$ cat src/rtl/hazard_stall_sequencer_pkg.sv
// Shared definitions for the IF/ID pipeline-control sequencer and the hazard
// detection logic that feeds it.
//   - state_e      : sequencer state encoding
//   - Ctrl*        : 4-bit control vectors {PCWrite, DecodeRegWrite, MuxControl, flushControl}
//   - Opcode/Funct : mult/div and JR decode constants shared with hazard detection
//   - cnt_width()  : width of the shared flush / mult-div down-counter
package hazard_stall_sequencer_pkg;

    typedef enum logic [1:0] {
        StRun    = 2'd0,
        StFlush  = 2'd1,
        StMuldiv = 2'd2
    } state_e;

    localparam logic [3:0] CtrlStall  = 4'b0000;
    localparam logic [3:0] CtrlFlush  = 4'b1111;
    localparam logic [3:0] CtrlNormal = 4'b1110;

    localparam logic [5:0] OpcodeRtype = 6'b000000;
    localparam logic [5:0] FunctJr     = 6'b001000;
    localparam logic [5:0] FunctMult   = 6'b011000;
    localparam logic [5:0] FunctMultu  = 6'b011001;
    localparam logic [5:0] FunctDiv    = 6'b011010;
    localparam logic [5:0] FunctDivu   = 6'b011011;

    // R-type mult/div decode, used by hazard detection to raise muldiv_start.
    function automatic logic is_muldiv(input logic [5:0] opcode, input logic [5:0] funct);
        return (opcode == OpcodeRtype) &&
               ((funct == FunctMult) || (funct == FunctMultu) ||
                (funct == FunctDiv)  || (funct == FunctDivu));
    endfunction

    // clog2 of the larger latency, never narrower than one bit.
    function automatic int unsigned cnt_width(input int unsigned muldiv_lat,
                                              input int unsigned flush_cycles);
        int unsigned max_lat;
        max_lat = (muldiv_lat > flush_cycles) ? muldiv_lat : flush_cycles;
        return (max_lat > 2) ? $clog2(max_lat) : 1;
    endfunction

endpackage

$ cat src/rtl/hazard_stall_sequencer_sat_counter.sv
// Saturating up-counter with synchronous active-high reset.
//   clk_i   : clock, rising edge
//   rst_i   : synchronous reset, active-high (count -> 0)
//   inc_i   : add one this cycle (held at all-ones once reached)
//   clear_i : synchronous clear, wins over inc_i
//   count_o : current count
module hazard_stall_sequencer_sat_counter #(
    parameter int unsigned Width = 16
) (
    input  logic             clk_i,
    input  logic             rst_i,
    input  logic             inc_i,
    input  logic             clear_i,
    output logic [Width-1:0] count_o
);

    logic [Width-1:0] count_q, count_d;

    always_comb begin
        count_d = count_q;
        if (clear_i) begin
            count_d = '0;
        end else if (inc_i && (count_q != {Width{1'b1}})) begin
            count_d = count_q + 1'b1;
        end
    end

    always_ff @(posedge clk_i) begin
        if (rst_i) begin
            count_q <= '0;
        end else begin
            count_q <= count_d;
        end
    end

    assign count_o = count_q;

endmodule

$ cat src/rtl/hazard_stall_sequencer.sv
// IF/ID pipeline-control sequencer. Arbitrates redirects, fixed-latency
// mult/div occupancy and per-cycle dependency stalls into the four control
// lines of the PC / IF-ID / ID-EX registers, and keeps a stall watchdog plus
// saturating performance counters.
//   Clk, Reset     : clock (rising edge), synchronous active-high reset
//   dep_stall      : dependency stall request from hazard detection
//   redirect       : taken branch / resolved JR this cycle
//   muldiv_start   : mult/div issuing from decode this cycle
//   PCWrite        : PC write enable
//   DecodeRegWrite : IF/ID write enable
//   MuxControl     : 1 = pass decode controls, 0 = bubble into ID/EX
//   flushControl   : clear IF/ID
//   muldiv_done    : pulse in the last mult/div stall cycle
//   stall_timeout  : sticky watchdog flag
//   stall_cycles   : saturating count of cycles with PCWrite = 0
//   flush_events   : saturating count of accepted redirects
module hazard_stall_sequencer
    import hazard_stall_sequencer_pkg::*;
#(
    parameter int unsigned MULDIV_LAT   = 4,
    parameter int unsigned FLUSH_CYCLES = 1,
    parameter int unsigned MAX_STALL    = 64,
    parameter int unsigned CNT_W        = 16
) (
    input  logic             Clk,
    input  logic             Reset,
    input  logic             dep_stall,
    input  logic             redirect,
    input  logic             muldiv_start,
    output logic             PCWrite,
    output logic             DecodeRegWrite,
    output logic             MuxControl,
    output logic             flushControl,
    output logic             muldiv_done,
    output logic             stall_timeout,
    output logic [CNT_W-1:0] stall_cycles,
    output logic [CNT_W-1:0] flush_events
);

    localparam int unsigned CntW = cnt_width(MULDIV_LAT, FLUSH_CYCLES);
    localparam int unsigned WdW  = $clog2(MAX_STALL + 1);

    // The cycle that enters FLUSH/MULDIV is already the first window cycle,
    // and the counter expires one cycle after reaching zero, hence the -2.
    localparam logic [CntW-1:0] MuldivReload = CntW'(MULDIV_LAT - 2);
    localparam logic [CntW-1:0] FlushReload  =
        (FLUSH_CYCLES > 1) ? CntW'(FLUSH_CYCLES - 2) : '0;
    localparam logic [WdW-1:0]  WdLast       = WdW'(MAX_STALL - 1);

    state_e          state_q, state_d;
    logic [CntW-1:0] cnt_q, cnt_d;
    logic            timeout_q, timeout_d;

    logic [3:0]      ctrl;
    logic            flush_acc;
    logic            done_raw;
    logic            wd_inc;
    logic            wd_hit;
    logic [WdW-1:0]  wd_count;

    always_comb begin
        state_d   = state_q;
        cnt_d     = cnt_q;
        ctrl      = CtrlNormal;
        flush_acc = 1'b0;
        done_raw  = 1'b0;
        wd_inc    = 1'b0;

        unique case (state_q)
            StRun: begin
                if (redirect) begin
                    ctrl      = CtrlFlush;
                    flush_acc = 1'b1;
                    if (FLUSH_CYCLES > 1) begin
                        state_d = StFlush;
                        cnt_d   = FlushReload;
                    end
                end else if (muldiv_start) begin
                    // A coincident dep_stall is covered by the mult/div stall.
                    ctrl    = CtrlStall;
                    state_d = StMuldiv;
                    cnt_d   = MuldivReload;
                end else if (dep_stall) begin
                    ctrl   = CtrlStall;
                    wd_inc = 1'b1;
                end
            end

            StFlush: begin
                ctrl = CtrlFlush;
                if (redirect) begin
                    flush_acc = 1'b1;
                    cnt_d     = FlushReload;
                end else if (cnt_q == '0) begin
                    state_d = StRun;
                end else begin
                    cnt_d = cnt_q - 1'b1;
                end
            end

            StMuldiv: begin
                // Upstream must not raise requests here; they are dropped.
                ctrl = CtrlStall;
                if (cnt_q == '0) begin
                    done_raw = 1'b1;
                    state_d  = StRun;
                end else begin
                    cnt_d = cnt_q - 1'b1;
                end
            end

            default: begin
                state_d = StRun;
                cnt_d   = '0;
            end
        endcase
    end

    // Timeout is raised on the edge where the watchdog reaches MAX_STALL.
    assign wd_hit    = wd_inc && (wd_count >= WdLast);
    assign timeout_d = timeout_q | wd_hit;

    always_ff @(posedge Clk) begin
        if (Reset) begin
            state_q   <= StRun;
            cnt_q     <= '0;
            timeout_q <= 1'b0;
        end else begin
            state_q   <= state_d;
            cnt_q     <= cnt_d;
            timeout_q <= timeout_d;
        end
    end

    assign {PCWrite, DecodeRegWrite, MuxControl, flushControl} = ctrl;

    // A reset that lands in the last mult/div cycle abandons the operation.
    assign muldiv_done   = done_raw & ~Reset;
    assign stall_timeout = timeout_q;

    hazard_stall_sequencer_sat_counter #(
        .Width (CNT_W)
    ) u_stall_cycles (
        .clk_i   (Clk),
        .rst_i   (Reset),
        .inc_i   (~ctrl[3]),
        .clear_i (1'b0),
        .count_o (stall_cycles)
    );

    hazard_stall_sequencer_sat_counter #(
        .Width (CNT_W)
    ) u_flush_events (
        .clk_i   (Clk),
        .rst_i   (Reset),
        .inc_i   (flush_acc),
        .clear_i (1'b0),
        .count_o (flush_events)
    );

    // Consecutive plain dependency-stall cycles; anything else restarts it.
    hazard_stall_sequencer_sat_counter #(
        .Width (WdW)
    ) u_watchdog (
        .clk_i   (Clk),
        .rst_i   (Reset),
        .inc_i   (wd_inc),
        .clear_i (~wd_inc),
        .count_o (wd_count)
    );

endmodule
$ cat config.mk
export PLATFORM = asap7
export DESIGN_NAME = hazard_stall_sequencer
export DESIGN_NICKNAME = d
export VERILOG_FILES = /design/src/rtl/hazard_stall_sequencer_pkg.sv /design/src/rtl/hazard_stall_sequencer_sat_counter.sv /design/src/rtl/hazard_stall_sequencer.sv
export SDC_FILE = /design/constraint.sdc
export NUM_CORES = 1
export LEC_CHECK = 0
export BUFFER_PORTS_ARGS = -buffer_cell BUFx3_ASAP7_75t_R
export CAP_MARGIN = 10
export CORE_ASPECT_RATIO = 1.75
export CORE_UTILIZATION = 40
export CORNER = WC
export DETAILED_ROUTE_END_ITERATION = 16
export GPL_TIMING_DRIVEN = 0
export HOLD_SLACK_MARGIN = 8.0
export PLACE_DENSITY = 0.68
export SYNTH_ARGS = -nofsm -noshare
export SYNTH_HDL_FRONTEND = slang
export SYNTH_SLANG_ARGS = --single-unit
export TNS_END_PERCENT = 30
$ cat constraint.sdc
# times in ps, capacitances in fF
create_clock -name Clk -period 1130 [get_ports Clk]
set_input_delay 56.5 -clock Clk [delete_from_list [all_inputs] [get_ports Clk]]
set_output_delay 56.5 -clock Clk [all_outputs]
set_load 10 [all_outputs]
# --- After elaboration in Yosys (flattened, before gate mapping) ---
# Cells that the tools add are included.
word_totals:
  register_bits: 44
classes:
  n_eq_ne: 8
  add_sub_neg: 4
  reduce_logical: 10
  bitwise_logic: 5
  n_lt_le_gt_ge: 1
  n_mux: 20
ops:
  columns: ["op", "n"]
  rows:
  - ["$add 16x1->16 const B", 2]
  - ["$ne 16x16->1 const B", 2]
  - ["$mux 2", 6]
  - ["$mux 4", 3]
  - ["$pmux 2 s3", 2]
  - ["$pmux 4 s3", 1]
  - ["$mux 1", 8]
  - ["$add 7x1->7 const B", 1]
  - ["$ge 7x6->1 const B", 1]
  - ["$ne 7x7->1 const B", 1]
  - ["$ne 2x2->1 const B", 3]
  - ["$logic_and 1x1->1", 4]
  - ["$logic_not 2->1", 2]
  - ["$reduce_or 2->1", 2]
  - ["$not 1->1", 3]
  - ["$reduce_and 3->1", 1]
  - ["$eq 2x1->1 const B", 1]
  - ["$eq 2x2->1 const B", 1]
  - ["$reduce_and 2->1", 1]
  - ["$sub 2x1->2 const B", 1]
  - ["$and 1x1->1", 1]
  - ["$or 1x1->1", 1]

# --- Longest topological paths before layout ---
# Gate-level depths: netlist of run 1.
logic_depth:
  ltp_word: 6
  mapped_depth: 7
  mapped_depth_nobuf: 6

# --- Cells and area by module ---
# A second synthesis of run 1 with hierarchy kept.
unflattened:
  cells_unflattened: 280
  area_unflattened_um2: 35.109
modules_own_cells:
  columns: ["mod", "n_inst", "cells_per_inst", "area_per_inst_um2", "seq_area_each_um2"]
  rows:
  - ["hazard_stall_sequencer_sat_counter at u_flush_events ...", 2, 102, 13.005, 4.666]
  - ["hazard_stall_sequencer_sat_counter at u_watchdog", 1, 42, 5.365, 2.041]
  - ["hazard_stall_sequencer", 1, 34, 3.732, 1.166]

# --- Least setup slack after synthesis of run 1 ---
# OpenSTA, ideal clock, no wires.
synth_timing:
  path_kind: "reg2reg"
  start: "register u_stall_cycles.count_q[2], in the netlist u_stall_cycles.count_o[2]"
  end: "register u_stall_cycles.count_q[15], in the netlist u_stall_cycles.count_o[15]"
  arrival_time_ps: 445.9
  stages_incl_launch_ff: 6
  required_time_ps: 1100.1
  path_slack_ps: 654.2
  path_cell_list: "DFFHQNx1 -> OR5x1 -> OR5x1 -> OR3x2 -> OR5x1 -> AOI21x1"
synth_via:
  elab_chain_cells: 2
  elab_cells_between_ends: 3
synth_lines:
  columns: ["item", "line_no", "text"]
  rows:
  - ["from (decl)", "hazard_stall_sequencer_sat_counter.sv:17", "logic [Width-1:0] count_q, count_d;"]
  - ["from (signal assigned)", "hazard_stall_sequencer_sat_counter.sv:32", "count_q <= count_d;"]
  - ["branches (longest 2 deep; another with $add 16x1->16)", null, null]
# Parallel ways; which one is timed is not known.
# A chain may end at the register's enable or synchronous reset.

# --- Worst setup path in the final report of run 1 ---
layout_timing:
  start: "register u_stall_cycles.count_q[1], in the netlist u_stall_cycles.count_o[1]"
  end: "register u_stall_cycles.count_q[15], in the netlist u_stall_cycles.count_o[15]"
# The elaborated chain is that of the path after synthesis.

==> results of run 1 <==
-- metal layers --
metal  wire length, um  share of wire (%)  GRT usage [%]
M7                   0                  0              0
M6                   0                  0              0
M5                  29                5.3           2.88
M4                  29                5.3           2.10
M3                 292                 53           13.3
M2                 200                 36           10.4
-- worst reg2reg max path, stage by stage (launching register included) --
cell and delay (ps):
DFFHQNx1 103, OR5x1 97, OR5x1 95, OR3x2 77, OR5x1 86, AOI21x1 21
-- flip-flops by register name, summed over array words and instances, names as in the netlist --
name	cells
u_watchdog.count_o	7
cnt_q	2
state_q	1
stall_timeout	1
u_flush_events.count_o	16
u_stall_cycles.count_o	16
-- power groups by stage --
stage / Clock [mW] / Sequential (mW) / Combinational (mW)
2_1_floorplan: 0 / 0.0381 / 0.00697
3_3_place_gp: 0 / 0.0382 / 0.00900
3_5_place_dp: 0 / 0.0382 / 0.00904
4_1_cts: 0.0212 / 0.0367 / 0.00909
5_1_grt: 0.0221 / 0.0367 / 0.00935
6_report: 0.0204 / 0.0368 / 0.00900
-- worst max path at each step --
stage                            endpoint  slack [ps]
2_1_floorplan  u_stall_cycles.count_o[15]         654
3_3_place_gp   u_stall_cycles.count_o[15]         633
3_5_place_dp   u_stall_cycles.count_o[15]         633
4_1_cts        u_stall_cycles.count_o[15]         632
5_1_grt        u_stall_cycles.count_o[15]         619
6_report       u_stall_cycles.count_o[15]         634
-- logic make-up (layout without fill, tap and decap cells) --
kind of cell / after synthesis / after routing / share of synthesized area [%]
compound gates: 43 / 43 / 15.7
xor+xnor: 9 / 9 / 4.68
buf+inv: 59 / 110 / 9.74
flops: 43 / 43 / 40.7
simple gates: 94 / 94 / 29.2
-- layout make-up --
class	instances	area [um2]	share of cell area (%)
Timing Repair Buffer	43	3.75	9.90
Clock buffer	8	0.816	2.16
Buffer	11	0.889	2.35
Tap cell	84	2.45	6.47
Sequential cell	43	12.5	33.1
Multi-Input combinational cell	146	15.3	40.4
Inverter	48	2.11	5.59
-- through the flow --
stage               total power [mW]  area (um2)  utilization, %  worst slack [ps]  cells
floorplan                     0.0451        30.8               -               654    248
global placement              0.0472        37.0            49.5               633    374
detailed placement            0.0472        37.0            49.5               633    374
CTS                           0.0670        37.8            50.7               632    383
global route                  0.0682        37.8            50.7               619    383
finish                        0.0662        37.8            50.7               634    383
-- Yosys cell counts (all sizes together), types with 2 or more instances --
cell     n
AOI21    9
AND2    10
AND4     2
NOR3     5
AO21    10
NAND2   11
OA211    5
DFFHQN  43
INV     48
AND3    16
AOI211   2
OR5      6
OR2      7
OR4     10
BUF     11
XNOR2    8
OR3     16
OA21     8
NOR2    10
OAI21    7
-- repair_timing --
item | in CTS | in global routing
hold buffers | 1 | 0
setup buffers | 0 | 0
endpoints found under the hold margin | 1 | 0
==> reports/qor.yml, run 1 <==
io_buffers: 42
cts_buffer_depth: 2
async_flop_share_pct: 0
min_to: "u_stall_cycles.count_o[7]"
grt_max_degree: 13
clk_pin_slew_worst_paths_ps: 36
gr-total-overflow: 0
vias_per_cell: 5.66
layout_common_cells: "47 x INVx1, 43 x BUFx3, 43 x DFFHQNx1"
drtIter0Drc: 6
r2r.worst_path.cells: 5
dr.pass1.iters: 3
synth_cell_types: 31
layout_commonest_cell: "INVx1"
end_kind: "flop"
worst_pin_slew_ps: 95.7
path_cells: "OR5x1 > OR5x1 > OR3x2 > OR5x1 > AOI21x1"
layout.nets: 303
die_x_um: 8.64
fin_worst_skew_ps: 4.85
die_h_um: 13.6
rsz0062_at_grt: "false"
synth_flop_cell: "DFFHQNx1"
slew_violations: 0
core_um2: 74.7
outcome: "completed"
syn_inst: 248
start_util_pct: 41.3
worstHoldStart: "Reset"
cp_num_cells: 5
wl_um: 551
cts_tree: "done"
worstReg2RegEnd: "u_stall_cycles.count_o[15]"
relSlewSlack_pct: 70.1
synth.net_count: 253
cp_slowest_cell: "DFFHQNx1"
antenna_left: 0
synth_area_leaders: "DFFHQNx1 41%, INVx1 6.7%, AND3x1 4.3%"
crit_fanout: 6
cp-start-kind: "flop"
hold_class: "input pin to flop"
num_rows: 42
period_share_pct: 43.9
cts_max_level: 2
syn_to_final_growth_pct: 22.7
worst-path-buf-inv: 0
io_pins: 43
critPathArrivalTime_ps: 560
numClockSinks: 43
vias: 2166
p_int_mw: 0.0484
max_freq_mhz: 2020
peakVddDrop_mv: 0.584
grt_pass1_wl_um: 891
ys_warn_count: 1
regToRegStartpoint: "u_stall_cycles.count_o[1]"
holdWs_ps: 30.5
clkPwrFrac_pct: 30.8
setup-tns-final_ps: 0
seqPwrFrac_pct: 55.6
grt_pass1_vias: 2121
finalSetupViolCount: 0
wl_per_cell_um: 1.44
power_density_nw_per_um2: 1750
cts-buffers-inserted: 5
p_comb_share_pct: 13.6
synth.top_cell.area_share_pct: 40.7
required_ps: 1194
finalHoldViolCount: 0
grtUsageTotal_pct: 5.89
cts_root_buf: "BUFx4"
yosys.area.top_type: "DFFHQNx1"
route.detailed.drc: 0
final_layout_size_suffix_gt1_share_pct: 35.1
worstHoldPathCells: 4
path_common_cell: "OR5x1"
ys_seq_area_share_pct: 40.7
critPathKind: "flop to flop"
synth_area_um2: 30.8
swShare_pct: 26.0
clkLatencyLatePin_ps: 81
synth-seq-cells: 43
die-area_um2: 118
num_antenna_cells: 0
startpoint: "u_stall_cycles.count_o[1]"
n_fill_cell: 433
post-route-min-period_ps: 496
hpwl_um: 425
gp_congestion: 0.506
rrSetupSlack_ps: 634
synth_area_per_cell_um2: 0.124
p_sw_mw: 0.0172
p_leak_nw: 519
drv_cap: 0
cts_resized: 0
cp_top_family: "simple AND/OR/NAND/NOR gates"
slowest_delay_ps: 103
Power figures use the tool's default switching activity.
==> inputs of run 2 (changes only) <==
==> constraint.sdc (replaced) <==
# times in ps, capacitances in fF
create_clock -name Clk -period 505 [get_ports Clk]
set_input_delay 25.25 -clock Clk [delete_from_list [all_inputs] [get_ports Clk]]
set_output_delay 25.25 -clock Clk [all_outputs]
set_load 10 [all_outputs]
==> reports/qor.yml, run 2 (synthesis results as in run 1) <==
worst-path-buf-inv: 0  # unchanged
io_buffers: 42  # unchanged
cp-start-kind: "flop"
period_share_pct: 97.0  # +53 points
power_density_nw_per_um2: 3860  # +120%
cts_root_buf: "BUFx4"
seqPwrFrac_pct: 55.3  # -0.3 points
drtIter0Drc: 4  # -2
die_h_um: 13.6  # unchanged
rrSetupSlack_ps: 15  # -619 ps
fin_worst_skew_ps: 4.85  # -0.00286 ps
die_x_um: 8.64  # unchanged
max_freq_mhz: 2040  # +1.2%
swShare_pct: 26.1  # +0.11 points
wl_per_cell_um: 1.42  # -1.1%
path_common_cell: "OR5x1"
grt_pass1_wl_um: 892  # +0.11%
cts_tree: "done"
cts_buffer_depth: 2  # unchanged
hold_class: "input pin to flop"
worst_pin_slew_ps: 97.5  # +1.80 ps
antenna_left: 0  # unchanged
p_comb_share_pct: 13.9  # +0.3 points
grt_max_degree: 13  # unchanged
layout_commonest_cell: "INVx1"
path_cells: "OR5x1 > OR5x1 > OR3x2 > OR5x1 > AOI21x1"
finalHoldViolCount: 0  # unchanged
layout_common_cells: "47 x INVx1, 43 x BUFx3, 43 x DFFHQNx1"
clk_pin_slew_worst_paths_ps: 36  # about the same
final_layout_size_suffix_gt1_share_pct: 36.6  # +1.5 points
cts-buffers-inserted: 5  # unchanged
dp.cells: 374  # unchanged
vias: 2213  # +2.2%
start_util_pct: 41.3  # unchanged
final_area_um2: 38.4  # +1.3%
peakVddDrop_mv: 1.30  # +120%
rsz0062_at_grt: "false"
crit_fanout: 6  # unchanged
critPathArrivalTime_ps: 554  # -6 ps
dr.pass1.iters: 2  # -1
grtUsageTotal_pct: 5.89  # unchanged
syn_to_final_growth_pct: 24.4
p_sw_mw: 0.0387  # +120%
vias_per_cell: 5.67  # +0.34%
gr-total-overflow: 0  # unchanged
hpwl_um: 425  # unchanged
num_rows: 42  # unchanged
final_cells: 390  # +1.8%
num_antenna_cells: 0  # unchanged
grt_pass1_vias: 2126  # +0.24%
die-area_um2: 118  # unchanged
final_util_pct: 51.3  # +0.68 points
gp_congestion: 0.506  # unchanged
placed_area_um2: 37.0  # unchanged
finalSetupViolCount: 0  # unchanged
outcome: "completed"
wl_um: 555  # +0.73%
clkPwrFrac_pct: 30.8  # about the same
post-route-min-period_ps: 490  # -6.09 ps
layout.nets: 310  # +2.3%
cp_top_family: "simple AND/OR/NAND/NOR gates"
relSlewSlack_pct: 69.5  # -0.56 points
setup-tns-final_ps: 0  # unchanged
core_um2: 74.7  # unchanged
io_pins: 43  # unchanged
p_leak_nw: 528  # +1.7%
cts_resized: 0  # unchanged
required_ps: 569  # -625 ps
cp_slowest_cell: "OR5x1"
cts_max_level: 2  # unchanged
clkLatencyLatePin_ps: 81  # about the same
end_kind: "flop"
slew_violations: 0  # unchanged
drv_cap: 0  # unchanged
critPathKind: "flop to flop"
p_int_mw: 0.109  # +120%
numClockSinks: 43  # unchanged
route.detailed.drc: 0  # unchanged
slowest_delay_ps: 101  # -2 ps
-- run 2: cell types whose count changed in the layout (fill, tap and decap cells not counted) --
cell | previous run | this run
BUFx2 | 10 | 17
-- run 2: final cells by class --
class                           count  area [um2]
Fill cell                         439        36.3
Multi-Input combinational cell    146        15.3
Sequential cell                    43        12.5
Timing Repair Buffer               50        4.26
Tap cell                           84        2.45
Inverter                           48        2.11
Buffer                             11       0.889
Clock buffer                        8       0.816
-- run 2: per-stage QoR --
stage	worst slack [ps]	power, mW	hold WS (ps)
floorplan	29.2	0.100	40.0
global placement	8.11	0.105	68.6
detailed placement	8.38	0.105	68.1
CTS	7.27	0.149	12.5
global route	2.39	0.153	12.4
finish	15.1	0.148	16.1
-- run 2: repair_timing --
action,in CTS,in global routing
setup buffers,0,6
setup endpoints to repair,0,2
hold buffers,2,0
endpoints found under the hold margin,7,0
-- run 2: path summary, 6_finish.rpt --
kind,cells after the start,to,from
worst max-delay path,5,u_stall_cycles.count_o[15],u_stall_cycles.count_o[4]
worst min-delay path,4,cnt_q[0],muldiv_start
worst max register to register,5,u_stall_cycles.count_o[15],u_stall_cycles.count_o[4]
worst min register to register,1,u_stall_cycles.count_o[11],u_stall_cycles.count_o[11]
-- run 2: worst min-delay path, cell delays in order --
cell	delay, ps
BUFx3	23
NAND2x1	14
AND3x1	25
OA21x2	34
-- run 2: per-layer routing --
| metal | wire [um] | track usage, % |
|---|---|---|
| M4 | 31 | 2.10 |
| M2 | 197 | 10.4 |
| M3 | 296 | 13.3 |
| M6 | 0 | 0 |
| M7 | 0 | 0 |
| M5 | 29 | 2.88 |
-- run 2: power by group through the flow --
| stage | Sequential [mW] | Clock [mW] | Combinational [mW] |
|---|---|---|---|
| detailed placement | 0.0854 | 0 | 0.0197 |
| CTS | 0.0821 | 0.0474 | 0.0200 |
| finish | 0.0819 | 0.0456 | 0.0206 |
| global route | 0.0819 | 0.0493 | 0.0213 |
| global placement | 0.0854 | 0 | 0.0196 |
| floorplan | 0.0852 | 0 | 0.0152 |
